**config.mk**
```make
export PLATFORM = asap7
export DESIGN_NAME = equeue_param
export DESIGN_NICKNAME = d
export VERILOG_FILES = /design/src/rtl/cobalt_pkg.sv /design/src/rtl/equeue_pick.sv /design/src/rtl/equeue_param.sv
export SDC_FILE = /design/constraint.sdc
export NUM_CORES = 1
export LEC_CHECK = 0
export ABC_AREA = 1
export BUFFER_PORTS_ARGS = -buffer_cell BUFx2_ASAP7_75t_R
export CAP_MARGIN = 20
export CORE_AREA = 2.5 2.5 32.4 38.6
export CORNER = TC
export DETAILED_ROUTE_END_ITERATION = 16
export DIE_AREA = 0 0 34.9 41.1
export GPL_TIMING_DRIVEN = 0
export PLACE_DENSITY = 0.75
export SLEW_MARGIN = 5
export SYNTH_ARGS = -nofsm -noshare
export SYNTH_HDL_FRONTEND = slang
export SYNTH_SLANG_ARGS = --single-unit
```
**constraint.sdc**
```tcl
# times in ps, capacitances in fF
create_clock -name clk -period 410 [get_ports clk]
set_input_delay 20.5 -clock clk [delete_from_list [all_inputs] [get_ports clk]]
set_output_delay 20.5 -clock clk [all_outputs]
set_load 5 [all_outputs]
```
**src/rtl/cobalt_pkg.sv**
```systemverilog
// cobalt_pkg: shared default widths, opcodes and the per-entry status record
// used by the cobalt execution queues.
package cobalt_pkg;
    localparam int TAGW_DEF  = 6;
    localparam int DATAW_DEF = 32;
    localparam logic [3:0] OP_ADD = 4'h0;
    localparam logic [3:0] OP_SUB = 4'h1;
    localparam logic [3:0] OP_MUL = 4'h2;
    localparam logic [3:0] OP_DIV = 4'h3;
    typedef struct packed {
        logic v;
        logic rsv;
        logic rtv;
    } eflags_t;
    function automatic logic entry_ready(eflags_t f);
        return f.v & f.rsv & f.rtv;
    endfunction
endpackage

```
**src/rtl/equeue_pick.sv**
```systemverilog
// equeue_pick: oldest-first priority select; slot 0 wins, yields one-hot grant and index.
module equeue_pick #(
    parameter int N = 4,
    localparam int IW = $clog2(N)
) (
    input  logic [N-1:0]  req_i,
    output logic [N-1:0]  gnt_o,
    output logic [IW-1:0] idx_o,
    output logic          any_o
);
    assign gnt_o = req_i & (~req_i + 1'b1);
    assign any_o = |req_i;
    always_comb begin
        idx_o = '0;
        for (int i = N - 1; i >= 0; i--) begin
            idx_o = req_i[i] ? IW'(i) : idx_o;
        end
    end
endmodule

```
**src/rtl/equeue_param.sv**
```systemverilog
// equeue_param: age-ordered reservation station with CDB wakeup, dispatch bypass,
// oldest-ready issue, compaction on issue and synchronous flush.
module equeue_param
    import cobalt_pkg::*;
#(
    parameter int DEPTH = 4,
    parameter int OPW   = 4,
    parameter int TAGW  = TAGW_DEF,
    parameter int DATAW = DATAW_DEF,
    localparam int CW = $clog2(DEPTH + 1),
    localparam int OW = (OPW > 0) ? OPW : 1,
    localparam int IW = $clog2(DEPTH)
) (
    input  logic             clk,
    input  logic             reset,
    input  logic             flush,
    input  logic             dispatch_en,
    output logic             dispatch_ready,
    input  logic [OW-1:0]    dispatch_opcode,
    input  logic [TAGW-1:0]  dispatch_rdtag,
    input  logic [TAGW-1:0]  dispatch_rstag,
    input  logic [TAGW-1:0]  dispatch_rttag,
    input  logic [DATAW-1:0] dispatch_rsdata,
    input  logic [DATAW-1:0] dispatch_rtdata,
    input  logic             dispatch_rsvalid,
    input  logic             dispatch_rtvalid,
    input  logic             cdb_valid,
    input  logic [TAGW-1:0]  cdb_tag,
    input  logic [DATAW-1:0] cdb_data,
    output logic             issue_ready,
    output logic [OW-1:0]    issue_opcode,
    output logic [TAGW-1:0]  issue_rdtag,
    output logic [DATAW-1:0] issue_rsdata,
    output logic [DATAW-1:0] issue_rtdata,
    input  logic             issue_done,
    output logic [CW-1:0]    count
);
    eflags_t          fl_q  [DEPTH];
    eflags_t          fl_d  [DEPTH];
    logic [OW-1:0]    op_q  [DEPTH];
    logic [OW-1:0]    op_d  [DEPTH];
    logic [TAGW-1:0]  rd_q  [DEPTH];
    logic [TAGW-1:0]  rd_d  [DEPTH];
    logic [TAGW-1:0]  rst_q [DEPTH];
    logic [TAGW-1:0]  rst_d [DEPTH];
    logic [TAGW-1:0]  rtt_q [DEPTH];
    logic [TAGW-1:0]  rtt_d [DEPTH];
    logic [DATAW-1:0] rsd_q [DEPTH];
    logic [DATAW-1:0] rsd_d [DEPTH];
    logic [DATAW-1:0] rtd_q [DEPTH];
    logic [DATAW-1:0] rtd_d [DEPTH];
    logic [CW-1:0]    count_q, count_d;
    // Woken copy of the array with an always-empty slot DEPTH to shift in from the top.
    eflags_t          fl_w  [DEPTH+1];
    logic [OW-1:0]    op_w  [DEPTH+1];
    logic [TAGW-1:0]  rd_w  [DEPTH+1];
    logic [TAGW-1:0]  rst_w [DEPTH+1];
    logic [TAGW-1:0]  rtt_w [DEPTH+1];
    logic [DATAW-1:0] rsd_w [DEPTH+1];
    logic [DATAW-1:0] rtd_w [DEPTH+1];
    logic [DEPTH-1:0] req, gnt;
    logic [IW-1:0]    idx;
    logic             any, take, acc, sh, wr, rs_hit, rt_hit;
    logic [CW-1:0]    pos;
    int               src;
    eflags_t          dfl;
    logic [OW-1:0]    dop;
    logic [DATAW-1:0] drsd, drtd;

    always_comb begin
        for (int i = 0; i < DEPTH; i++) begin
            req[i] = entry_ready(fl_q[i]);
        end
    end

    equeue_pick #(.N(DEPTH)) u_pick (
        .req_i (req),
        .gnt_o (gnt),
        .idx_o (idx),
        .any_o (any)
    );

    assign take           = issue_done & any;
    assign dispatch_ready = count_q < CW'(DEPTH);
    assign acc            = dispatch_en & dispatch_ready;
    assign pos            = count_q - CW'(take);
    assign count          = count_q;
    assign issue_ready    = any;
    assign issue_opcode   = any ? op_q[idx]  : '0;
    assign issue_rdtag    = any ? rd_q[idx]  : '0;
    assign issue_rsdata   = any ? rsd_q[idx] : '0;
    assign issue_rtdata   = any ? rtd_q[idx] : '0;

    assign rs_hit = cdb_valid & ~dispatch_rsvalid & (dispatch_rstag == cdb_tag);
    assign rt_hit = cdb_valid & ~dispatch_rtvalid & (dispatch_rttag == cdb_tag);
    assign dfl    = '{v: 1'b1, rsv: dispatch_rsvalid | rs_hit, rtv: dispatch_rtvalid | rt_hit};
    assign drsd   = rs_hit ? cdb_data : dispatch_rsdata;
    assign drtd   = rt_hit ? cdb_data : dispatch_rtdata;
    assign dop    = (OPW > 0) ? dispatch_opcode : '0;

    always_comb begin
        for (int i = 0; i < DEPTH; i++) begin
            fl_w[i]     = fl_q[i];
            fl_w[i].rsv = fl_q[i].rsv | (cdb_valid & (rst_q[i] == cdb_tag));
            fl_w[i].rtv = fl_q[i].rtv | (cdb_valid & (rtt_q[i] == cdb_tag));
            rsd_w[i]    = (!fl_q[i].rsv && cdb_valid && rst_q[i] == cdb_tag) ? cdb_data : rsd_q[i];
            rtd_w[i]    = (!fl_q[i].rtv && cdb_valid && rtt_q[i] == cdb_tag) ? cdb_data : rtd_q[i];
            op_w[i]     = op_q[i];
            rd_w[i]     = rd_q[i];
            rst_w[i]    = rst_q[i];
            rtt_w[i]    = rtt_q[i];
        end
        fl_w[DEPTH]  = '0;
        op_w[DEPTH]  = '0;
        rd_w[DEPTH]  = '0;
        rst_w[DEPTH] = '0;
        rtt_w[DEPTH] = '0;
        rsd_w[DEPTH] = '0;
        rtd_w[DEPTH] = '0;
    end

    // Slots at or above the granted one pull from their younger neighbour.
    always_comb begin
        sh  = 1'b0;
        wr  = 1'b0;
        src = 0;
        for (int i = 0; i < DEPTH; i++) begin
            sh       = sh | (take & gnt[i]);
            wr       = acc && (CW'(i) == pos);
            src      = sh ? i + 1 : i;
            fl_d[i]  = wr ? dfl  : fl_w[src];
            op_d[i]  = wr ? dop  : op_w[src];
            rd_d[i]  = wr ? dispatch_rdtag : rd_w[src];
            rst_d[i] = wr ? dispatch_rstag : rst_w[src];
            rtt_d[i] = wr ? dispatch_rttag : rtt_w[src];
            rsd_d[i] = wr ? drsd : rsd_w[src];
            rtd_d[i] = wr ? drtd : rtd_w[src];
            fl_d[i].v = fl_d[i].v & ~flush;
        end
        count_d = flush ? '0 : count_q + CW'(acc) - CW'(take);
    end

    always_ff @(posedge clk or negedge reset) begin
        if (!reset) begin
            for (int i = 0; i < DEPTH; i++) begin
                fl_q[i]  <= '0;
                op_q[i]  <= '0;
                rd_q[i]  <= '0;
                rst_q[i] <= '0;
                rtt_q[i] <= '0;
                rsd_q[i] <= '0;
                rtd_q[i] <= '0;
            end
            count_q <= '0;
        end else begin
            for (int i = 0; i < DEPTH; i++) begin
                fl_q[i]  <= fl_d[i];
                op_q[i]  <= op_d[i];
                rd_q[i]  <= rd_d[i];
                rst_q[i] <= rst_d[i];
                rtt_q[i] <= rtt_d[i];
                rsd_q[i] <= rsd_d[i];
                rtd_q[i] <= rtd_d[i];
            end
            count_q <= count_d;
        end
    end
endmodule

```
======== After elaboration in Yosys (flattened, before gate mapping) ========
Cells that the tools add are included.
storage, ports and cells
  input bits .............................. 132
  output and inout bits ................... 79
  word-level logic and storage cells ...... 290
  register bits ........................... 359
operators by class
  reduce and logical (&&, ||, !) cells .... 30
  multiplexer cells ....................... 147
  $lt $le $gt $ge ......................... 6
  equality and inequality tests ........... 13
  bitwise gates (word level) .............. 53
  add/subtract/negate cells ............... 4
operators with widths
  operator             number
  $mux 32              40
  $bmux 32 s3          8
  $mux 6               39
  $bmux 6 s3           12
  $bmux 32 s2          2
  $ge 32x4->1 const B  4
  $not 2->32           2
  $eq 6x6->1           10
  $mux 4               15
  $bmux 4 s3           4
  $mux 3               14
  $bmux 3 s3           4
  $not 1->32           1
  $not 3->32           1
  $and 1x1->1          30
  $logic_and 1x1->1    20
  $or 1x1->1           13
  $bmux 6 s2           1
  $mux 2               5
  $bmux 4 s2           1
  $logic_not 1->1      8
  $eq 2x3->1 const A   2
  $sub 3x1->3          2
  $add 4x1->4 const B  1
  other kinds (11)     14

======== Logic depth before layout (Yosys ltp) ========
Gate-level depths: netlist of the first run.
  depth in word-level cells ............... 16
  gate-level depth with buffers ........... 13
  depth with buffers taken out ............ 10

======== Cells and area by module ========
From an unflattened synthesis of the first run, not the netlist that was laid out.
second synthesis, totals
  cell total of the unflattened synthesis .. 3263
  area, all modules ....................... 438.027 um^2
by module, submodules not included
  module        times used  area an instance (um^2)  cells an instance
  equeue_param  1           436.788                  3250
  equeue_pick   1           1.239                    13

======== Worst setup path after synthesis of the first run ========
No wires, ideal clock.
  kind .................................... register to register
  start ................................... register fl_q[9] (netlist bit)
  end ..................................... register rtd_q[70] (netlist bit)
  arrival time ............................ 374.2 ps
  setup time .............................. 25.5 ps
  required time ........................... 384.5 ps
  cell stages (with the launch flop) ...... 12
  setup slack ............................. 10.3 ps
  clock period less this slack ............ 399.7 ps
  cell sequence ........................... DFFASRHQNx1 -> BUFx3 -> NOR3x1 -> NOR2x1 -> AOI21x1 -> NAND2x2 -> XOR2x2 -> NAND2x1 -> BUFx2 -> BUFx3 -> NOR2x1 -> AOI21x1
RTL lines
  element                           RTL line             text
  start: declaration                equeue_param.sv:38   eflags_t fl_q [DEPTH];
  start signal: indexed assignment  equeue_param.sv:157  fl_q[i] <= fl_d[i];
  end signal: indexed assignment    equeue_param.sv:163  rtd_q[i] <= rtd_d[i];
  end: declaration                  equeue_param.sv:50   logic [DATAW-1:0] rtd_q [DEPTH];

======== Worst setup path after layout of the first run ========
  start ................................... register fl_q[6] (netlist bit)
  end ..................................... output port issue_rtdata[28]
on the way
  cells in the longest elaborated chain, start to end .. 8
  elaborated cells on any way between the ends .. 9
  those cells by class .................... mux: 6; bitwise: 2; reduce/logical: 1
RTL lines
  element                                      RTL line            text
  $and 1x1->1 *                                cobalt_pkg.sv:16    return f.v & f.rsv & f.rtv;
  $mux 2 (2 in series)                         equeue_pick.sv:16   idx_o = req_i[i] ? IW'(i) : idx_o;
  $not 2->3 (implied by the code)              equeue_param.sv:92  assign issue_rtdata = any ? rtd_q[idx] : '0;
  $bmux 32 s2                                  equeue_param.sv:92
  $mux 32 (implied by the code) (2 in series)  equeue_param.sv:92
  $mux 32 *                                    equeue_param.sv:92
  end: declaration                             equeue_param.sv:34  output logic [DATAW-1:0] issue_rtdata,
Mark *: on every way between the ends. The rest lies on a longest branch, timed or not. The select of a mux whose other input is x is not followed.

==> flow_summary.yaml, run 1 <==
yosys:
  syn_avg_cell_area_um2: 0.121
  synth_top_flop_cell: "DFFASRHQNx1"
  syn_inst: 3954
  ys_seq_area_share_pct: 28.4
  yosys_warnings: 1
  ys_ff_latch: 359
  synth-async-reset-ratio_pct: 100
  synth_cell_types: 28
  synth_area_um2: 479
worst_setup_path:
  rr_startpoint: "fl_q[2]"
  crit_chain: "BUFx6f -> NOR2x2 -> NAND2x2 -> OA21x2 -> NOR2x2 -> BUFx6f -> BUFx12f -> AO21x1 -> AO21x1 -> AOI21x1 -> BUFx3"
  start_kind: "flop"
  rr_worst_depth: 15
  timing.rr.end: "rtd_q[90]"
  worst-path-max-fanout: 10
  path_buf_inv: 4
  worstSetupPathType: "flop to output pin"
  worst_ep_arrival_time_ps: 441
  max_stage_delay_ps: 64
  crit_path_end_kind: "output pin"
  required_ps: 390
  r2r_slack_ps: -39
  crit_family: "buffers and inverters"
  slowest_stage: "DFFASRHQNx1"
min_path:
  hold_path_depth: 7
  hold_path_end: "rsd_q[102]"
  hold_path.startpoint: "dispatch_rsdata[6]"
  min_path_type: "input port to flop"
cts:
  cts_root_buf: "BUFx8"
  cts_tree: "built"
  cts_sinks: 359
  clk_latency_ps: 102
  cts_inserted_buffers: 23
  clk_path_buf_depth: 3
  htree_levels: 1
  clk_pin_slew_ps: 19
placement:
  gp_congestion: 0.658
  dp_hpwl_mm: 12.6
  port_buffers: 176
  dp.cells: 4824
sta:
  min_period_ps: 462
  finalSetupViolations: 404
  max_freq_mhz: 2170
  fin_ws_ps: -51.8
  drv_slew: 0
  rsz0062_at_grt: "yes"
  hold_viol: 0
  relSlewSlack_pct: 25.9
  worst_pin_slew_ps: 237
  skew_ps: 10.6
  period_share_pct: 113
  tns_ps: -8620
floorplan:
  initial_utilization_pct: 45.0
  dieWidth_um: 34.9
  rows: 132
  die_h_um: 41.1
  dieArea_um2: 1430
  ioPinCount: 211
  core_region_area_um2: 1060
routing:
  drtPass1Iterations: 6
  post_drt_via_cell_ratio: 8.13
  drc_errors: 0
  vias: 43500
  first_iter_violations: 824
  detail-route-antenna-nets: 0
  wirelength_mm: 18.3
  wl_per_cell_um: 3.42
global_route:
  grt_util_m3_pct: 26.8
  grt_max_degree: 94
  grt_usage_pct: 13.5
  m2_usage_pct: 28.3
  use_m4_pct: 6.81
  grt_pass1_wl_mm: 23.4
  busiest_layer: "M2"
  grt_pass1_vias: 36200
  grt_remaining_overflow: 0
power_and_ir_drop:
  clkPwrFrac_pct: 10.2
  peakVddDrop_mv: 5.77
  leakagePower_uw: 0.567
  power_density_nw_per_um2: 13600
  power_uw: 8410
  pwr-share-seq_pct: 23.3
  pwr-share-comb_pct: 66.5
  p_sw_uw: 3950
  intPower_uw: 4460
  sw_frac_of_total_pct: 47.0
flow_run:
  maxCapViolations: 0
layout:
  fin_util_pct: 57.9
  antenna-diode-count: 0
  final_cells: 5347
  nets: 5134
  area_growth_pct: 28.8
  drive_above_1_share_pct: 28.0
run_status:
  violations: "setup timing"
  outcome: "finished with violations"
## layout by cell type, fill, tap and decap left out, types with 2 or more instances in the layout
cell,n
AOI21x1,551
BUFx2,545
AO21x1,483
NAND2x1,418
NOR2x1,417
OAI21x1,375
DFFASRHQNx1,359
TIEHIx1,359
INVx1,358
NAND3x1,195
BUFx3,174
BUFx12f,150
NOR2x2,118
BUFx6f,113
NAND2x2,91
AND2x2,63
OR3x1,47
NOR3x1,35
XNOR2x2,33
BUFx16f,20
BUFx4f,19
XOR2x2,15
AND3x1,11
BUFx4,8
BUFx8,8
NOR3x2,6
OA21x2,6
INVx3,6
BUFx24,5
BUFx10,4
BUFx5,3
AND2x4,3
AND4x1,3
INVx4,3
OR2x2,2
OAI22x1,2
## layout make-up
type | count | area, um2
fill | 4856 | 448
clock inverter | 6 | 0.510
clock buffer | 34 | 8.57
buffer | 345 | 44.5
tie | 359 | 15.7
inverter | 365 | 16.3
tap | 331 | 9.65
sequential | 359 | 136
timing repair buffer | 670 | 71.9
multi-input combinational | 2878 | 313
## metal layers
| layer | wire length [um] | part of all wire [%] | vias up |
|---|---|---|---|
| M3 | 8560 | 47 | 4694 |
| M4 | 3560 | 19 | 758 |
| M1 | - | - | 14600 |
| M5 | 1100 | 6.0 | 53 |
| M6 | 54 | 0.30 | 18 |
| M7 | 56 | 0.31 | - |
| M2 | 4980 | 27 | 23400 |
## cells by family (layout without fill, tap and decap cells)
family          Yosys count  count (layout)  synth area share, %
buf+inv                 717            1420                 8.86
other cells               1             359              0.00914
simple gates           1410            1411                 29.4
compound gates         1418            1418                 31.6
flops                   359             359                 28.4
xor+xnor                 48              48                 1.61
fa+ha+maj                 1               1               0.0427
## power groups by stage
stage                     clock network [uW]  logic (uW)  registers (uW)
after floorplan                            0        3590            1920
after global placement                     0        4220            1980
after detailed placement                   0        4270            1970
after CTS                                843        4490            1950
after global routing                     876        5710            1980
final                                    862        5590            1960
## flip-flops by register name, summed over array words and instances, names as in the netlist
signal,flops
count,3
fl_q,12
op_q,16
rd_q,24
rsd_q,128
rst_q,24
rtd_q,128
rtt_q,24
## Yosys cell counts (15+ instances only)
| cell | n | area, um2 |
|---|---|---|
| OR3x1 | 47 | 4.11 |
| DFFASRHQNx1 | 359 | 136 |
| NOR2x1 | 535 | 46.8 |
| AO21x1 | 483 | 42.3 |
| BUFx2 | 318 | 23.2 |
| AND2x2 | 67 | 5.86 |
| NAND2x1 | 505 | 44.2 |
| BUFx3 | 25 | 2.19 |
| AOI21x1 | 551 | 64.3 |
| XNOR2x2 | 33 | 5.29 |
| XOR2x2 | 15 | 2.41 |
| OAI21x1 | 375 | 43.7 |
| NOR3x1 | 41 | 6.58 |
| INVx1 | 364 | 15.9 |
| NAND3x1 | 196 | 31.4 |
## metrics by stage
step	worst slack [ps]	hold slack [ps]	instance area (um2)
finish	-51.8	3.41	617
floorplan	10.3	-0.663	494
global placement	-341	42.6	517
detailed placement	-81.9	43.7	519
CTS	-48.0	0.199	557
global route	-57.2	3.99	617
## repair_timing
item                                   4_1_cts  5_1_grt
endpoints found under the hold margin      436        3
hold buffers                               263        3
setup endpoints to repair                  427      406
pin swaps                                   16      130
setup buffers                               25      135
cloned                                       4       69
## worst reg2reg max path: stages (launching register included)
cell         delay (ps)
DFFASRHQNx1          75
BUFx3                29
NOR3x1               12
NOR2x1               20
BUFx3                23
AOI21x1              27
BUFx6f               28
NAND2x2              11
XOR2x2               39
BUFx6f               25
NAND2x2              28
BUFx12f              36
BUFx6f               23
BUFx12f              18
NOR2x2               18
AOI21x1              14
## worst max path at each step
| stage | startpoint | end | slack (ps) | cells past startpoint |
|---|---|---|---|---|
| final | fl_q[6] | issue_rtdata[28] | -52 | 11 |
| after floorplan | fl_q[9] | rtd_q[70] | 10 | 11 |
| after CTS | fl_q[10] | issue_rtdata[22] | -48 | 11 |
| after global placement | reset | rd_q[3] | -341 | 1 |
| after global routing | fl_q[2] | issue_rtdata[22] | -57 | 11 |
| after detailed placement | fl_q[9] | rtd_q[73] | -82 | 11 |
Power figures use the tool's default switching activity.
==> inputs of run 2 (changes only) <==
--- a/config.mk
+++ b/config.mk
@@ -8,12 +8,13 @@
 export ABC_AREA = 1
 export BUFFER_PORTS_ARGS = -buffer_cell BUFx2_ASAP7_75t_R
 export CAP_MARGIN = 20
-export CORE_AREA = 2.5 2.5 32.4 38.6
+export CORE_AREA = 2.5 2.5 30.9 36.7
 export CORNER = TC
 export DETAILED_ROUTE_END_ITERATION = 16
-export DIE_AREA = 0 0 34.9 41.1
+export DIE_AREA = 0 0 33.4 39.2
 export GPL_TIMING_DRIVEN = 0
-export PLACE_DENSITY = 0.75
+export PLACE_DENSITY = 0.81
+export SKIP_CTS_REPAIR_TIMING = 1
 export SLEW_MARGIN = 5
 export SYNTH_ARGS = -nofsm -noshare
 export SYNTH_HDL_FRONTEND = slang
==> run 2 against run 1 <==
- the flow finishes with violations (hold timing, setup timing)
- clock skew is 0.34 ps lower
- final cell count is 3.8% lower
- power fell by 11%
- combinational power fell by 15%
- final area down 8.2%
- via count down 3.7%
- routed wire length down 8.7%
- critical path depth unchanged
- clock power down 8.8%
- count of clock-buffer cells in the layout shrank 6
- register-to-register slack about the same
- utilization rose by 1.2 points
- critical endpoint is now issue_rtdata[14]
==> flow_summary.yaml, run 2 (synthesis results as in run 1) <==
run_status:
  outcome: "finished with violations"
  violations: "hold timing, setup timing"
layout:
  final_cells: 5146
  multi_input_area_um2: 303
  nets: 4953
  nFillCells: 4596
  drive_above_1_share_pct: 22.0
  stdcell_area_um2: 566
  layout_commonest_cell: "AOI21x1"
  reg_top3: "rsd_q (128), rtd_q (128)"
  seq_area_um2: 136
  final_cell_mix: "551 x AOI21x1, 523 x BUFx2, 507 x NOR2x1, 483 x NAND2x1, 483 x AO21x1"
  antenna-diode-count: 0
  area_growth_pct: 18.3
global_route:
  grt_remaining_overflow: 0
  grt_pass1_vias: 35100
  use_m4_pct: 5.02
  grt_util_m3_pct: 29.1
  busiest_layer: "M3"
  grt_usage_pct: 14.1
  grt_pass1_wl_mm: 22.3
  grt_max_degree: 84
  m2_usage_pct: 27.8
sta:
  tns_ps: -5459
  hold_viol: 1
  finalSetupViolations: 275
  drv_slew: 0
  skew_ps: 10.3
  relSlewSlack_pct: 17.5
  min_period_ps: 462
  whs_ps: -0.885
  fin_ws_ps: -52.5
  worst_pin_slew_ps: 264
  rsz0062_at_grt: "yes"
  max_freq_mhz: 2160
  period_share_pct: 113
worst_setup_path:
  required_ps: 390
  worstSetupPathType: "flop to output pin"
  worst_ep_arrival_time_ps: 442
  start_kind: "flop"
  rr_startpoint: "fl_q[2]"
  crit_start: "fl_q[11]"
  worst-path-max-fanout: 10
  rr_worst_depth: 14
  crit_path_end_kind: "output pin"
routing:
  wl_per_cell_um: 3.25
  drc_errors: 0
  detail-route-antenna-nets: 0
  vias: 41900
  first_iter_violations: 824
  drtPass1Iterations: 4
  post_drt_via_cell_ratio: 8.14
  wirelength_mm: 16.7
min_path:
  min_path_type: "input port to flop"
  hold_path.startpoint: "dispatch_rsdata[29]"
  hold_path_depth: 6
cts:
  cts_tree: "built"
  clk_latency_ps: 98
  cts_sinks: 359
  clk_path_buf_depth: 3
  htree_levels: 1
  cts_root_buf: "BUFx8"
  cts_inserted_buffers: 21
  clk_pin_slew_ps: 21
floorplan:
  ioPinCount: 211
  die_h_um: 39.2
  dieWidth_um: 33.4
  initial_utilization_pct: 50.0
  core_region_area_um2: 957
  rows: 125
  dieArea_um2: 1310
power_and_ir_drop:
  sw_frac_of_total_pct: 48.8
  leakagePower_uw: 0.461
  power_uw: 7460
  intPower_uw: 3820
  pwr-share-seq_pct: 26.2
  p_sw_uw: 3640
  peakVddDrop_mv: 5.49
  pwr-share-comb_pct: 63.3
  clkPwrFrac_pct: 10.5
  power_density_nw_per_um2: 13200
flow_run:
  maxCapViolations: 0
placement:
  placed_area_um2: 518
  port_buffers: 176
  dp_hpwl_mm: 12.3
  dp.cells: 4806
  pre_cts_slack_ps: -81.7
  gp_congestion: 0.684
==> run 2: changes by cell type in the layout (fill, tap and decap cells not counted), moves of 7 or more <==
| cell | before | now |
|---|---|---|
| BUFx12f | 150 | 30 |
| NAND2x1 | 418 | 483 |
| NOR2x2 | 118 | 28 |
| BUFx4f | 19 | 26 |
| BUFx2 | 545 | 523 |
| NAND2x2 | 91 | 25 |
| NOR2x1 | 417 | 507 |
| BUFx6f | 113 | 73 |
==> run 2: layout make-up <==
class	instances	area share, %
multi-input combinational	2877	53.6
inverter	365	2.86
tap	313	1.61
timing repair buffer	487	7.41
buffer	350	6.35
tie	359	2.77
clock buffer	28	1.28
clock inverter	8	0.129
sequential	359	24.0
==> run 2: final timing paths <==
| path | endpoint | slack (ps) |
|---|---|---|
| setup reg to reg | rtd_q[90] | -38 |
| max in group asynchronous | rsd_q[48] | 230 |
| setup / recovery | issue_rtdata[14] | -52 |
| min in group asynchronous | rtt_q[6] | 4 |
| hold / removal | rsd_q[125] | -0.9 |
| hold reg to reg | rd_q[5] | 62 |
==> run 2: worst max-delay path: stages, from the launching register on <==
cell and delay [ps]:
DFFASRHQNx1 71, NOR2x1 23, NAND2x1 28, NAND2x2 19
NOR2x2 23, INVx3 17, BUFx12f 23, BUFx12f 25
AO21x1 25, AO21x1 27, AOI21x1 20, BUFx3 30
==> run 2: metal layers <==
| layer | vias up | routed length (um) |
|---|---|---|
| M3 | 4490 | 8170 |
| M5 | 35 | 1280 |
| M4 | 683 | 2800 |
| M2 | 22400 | 4390 |
| M7 | - | 42 |
| M1 | 14200 | - |
| M6 | 10 | 19 |
==> run 2: power groups by stage <==
stage	Clock [uW]	Sequential (uW)	Combinational [uW]
global placement	0	1970	4200
floorplan	0	1920	3590
detailed placement	0	1970	4250
finish	786	1950	4730
global route	800	1970	4840
CTS	770	1940	4260
==> run 2: through the flow <==
stage | hold slack [ps] | utilization [%]
global route | -0.464 | 59.2
finish | -0.885 | 59.2
global placement | 42.3 | 53.9
CTS | -62.7 | 55.0
floorplan | -0.663 | -
detailed placement | 42.6 | 54.2
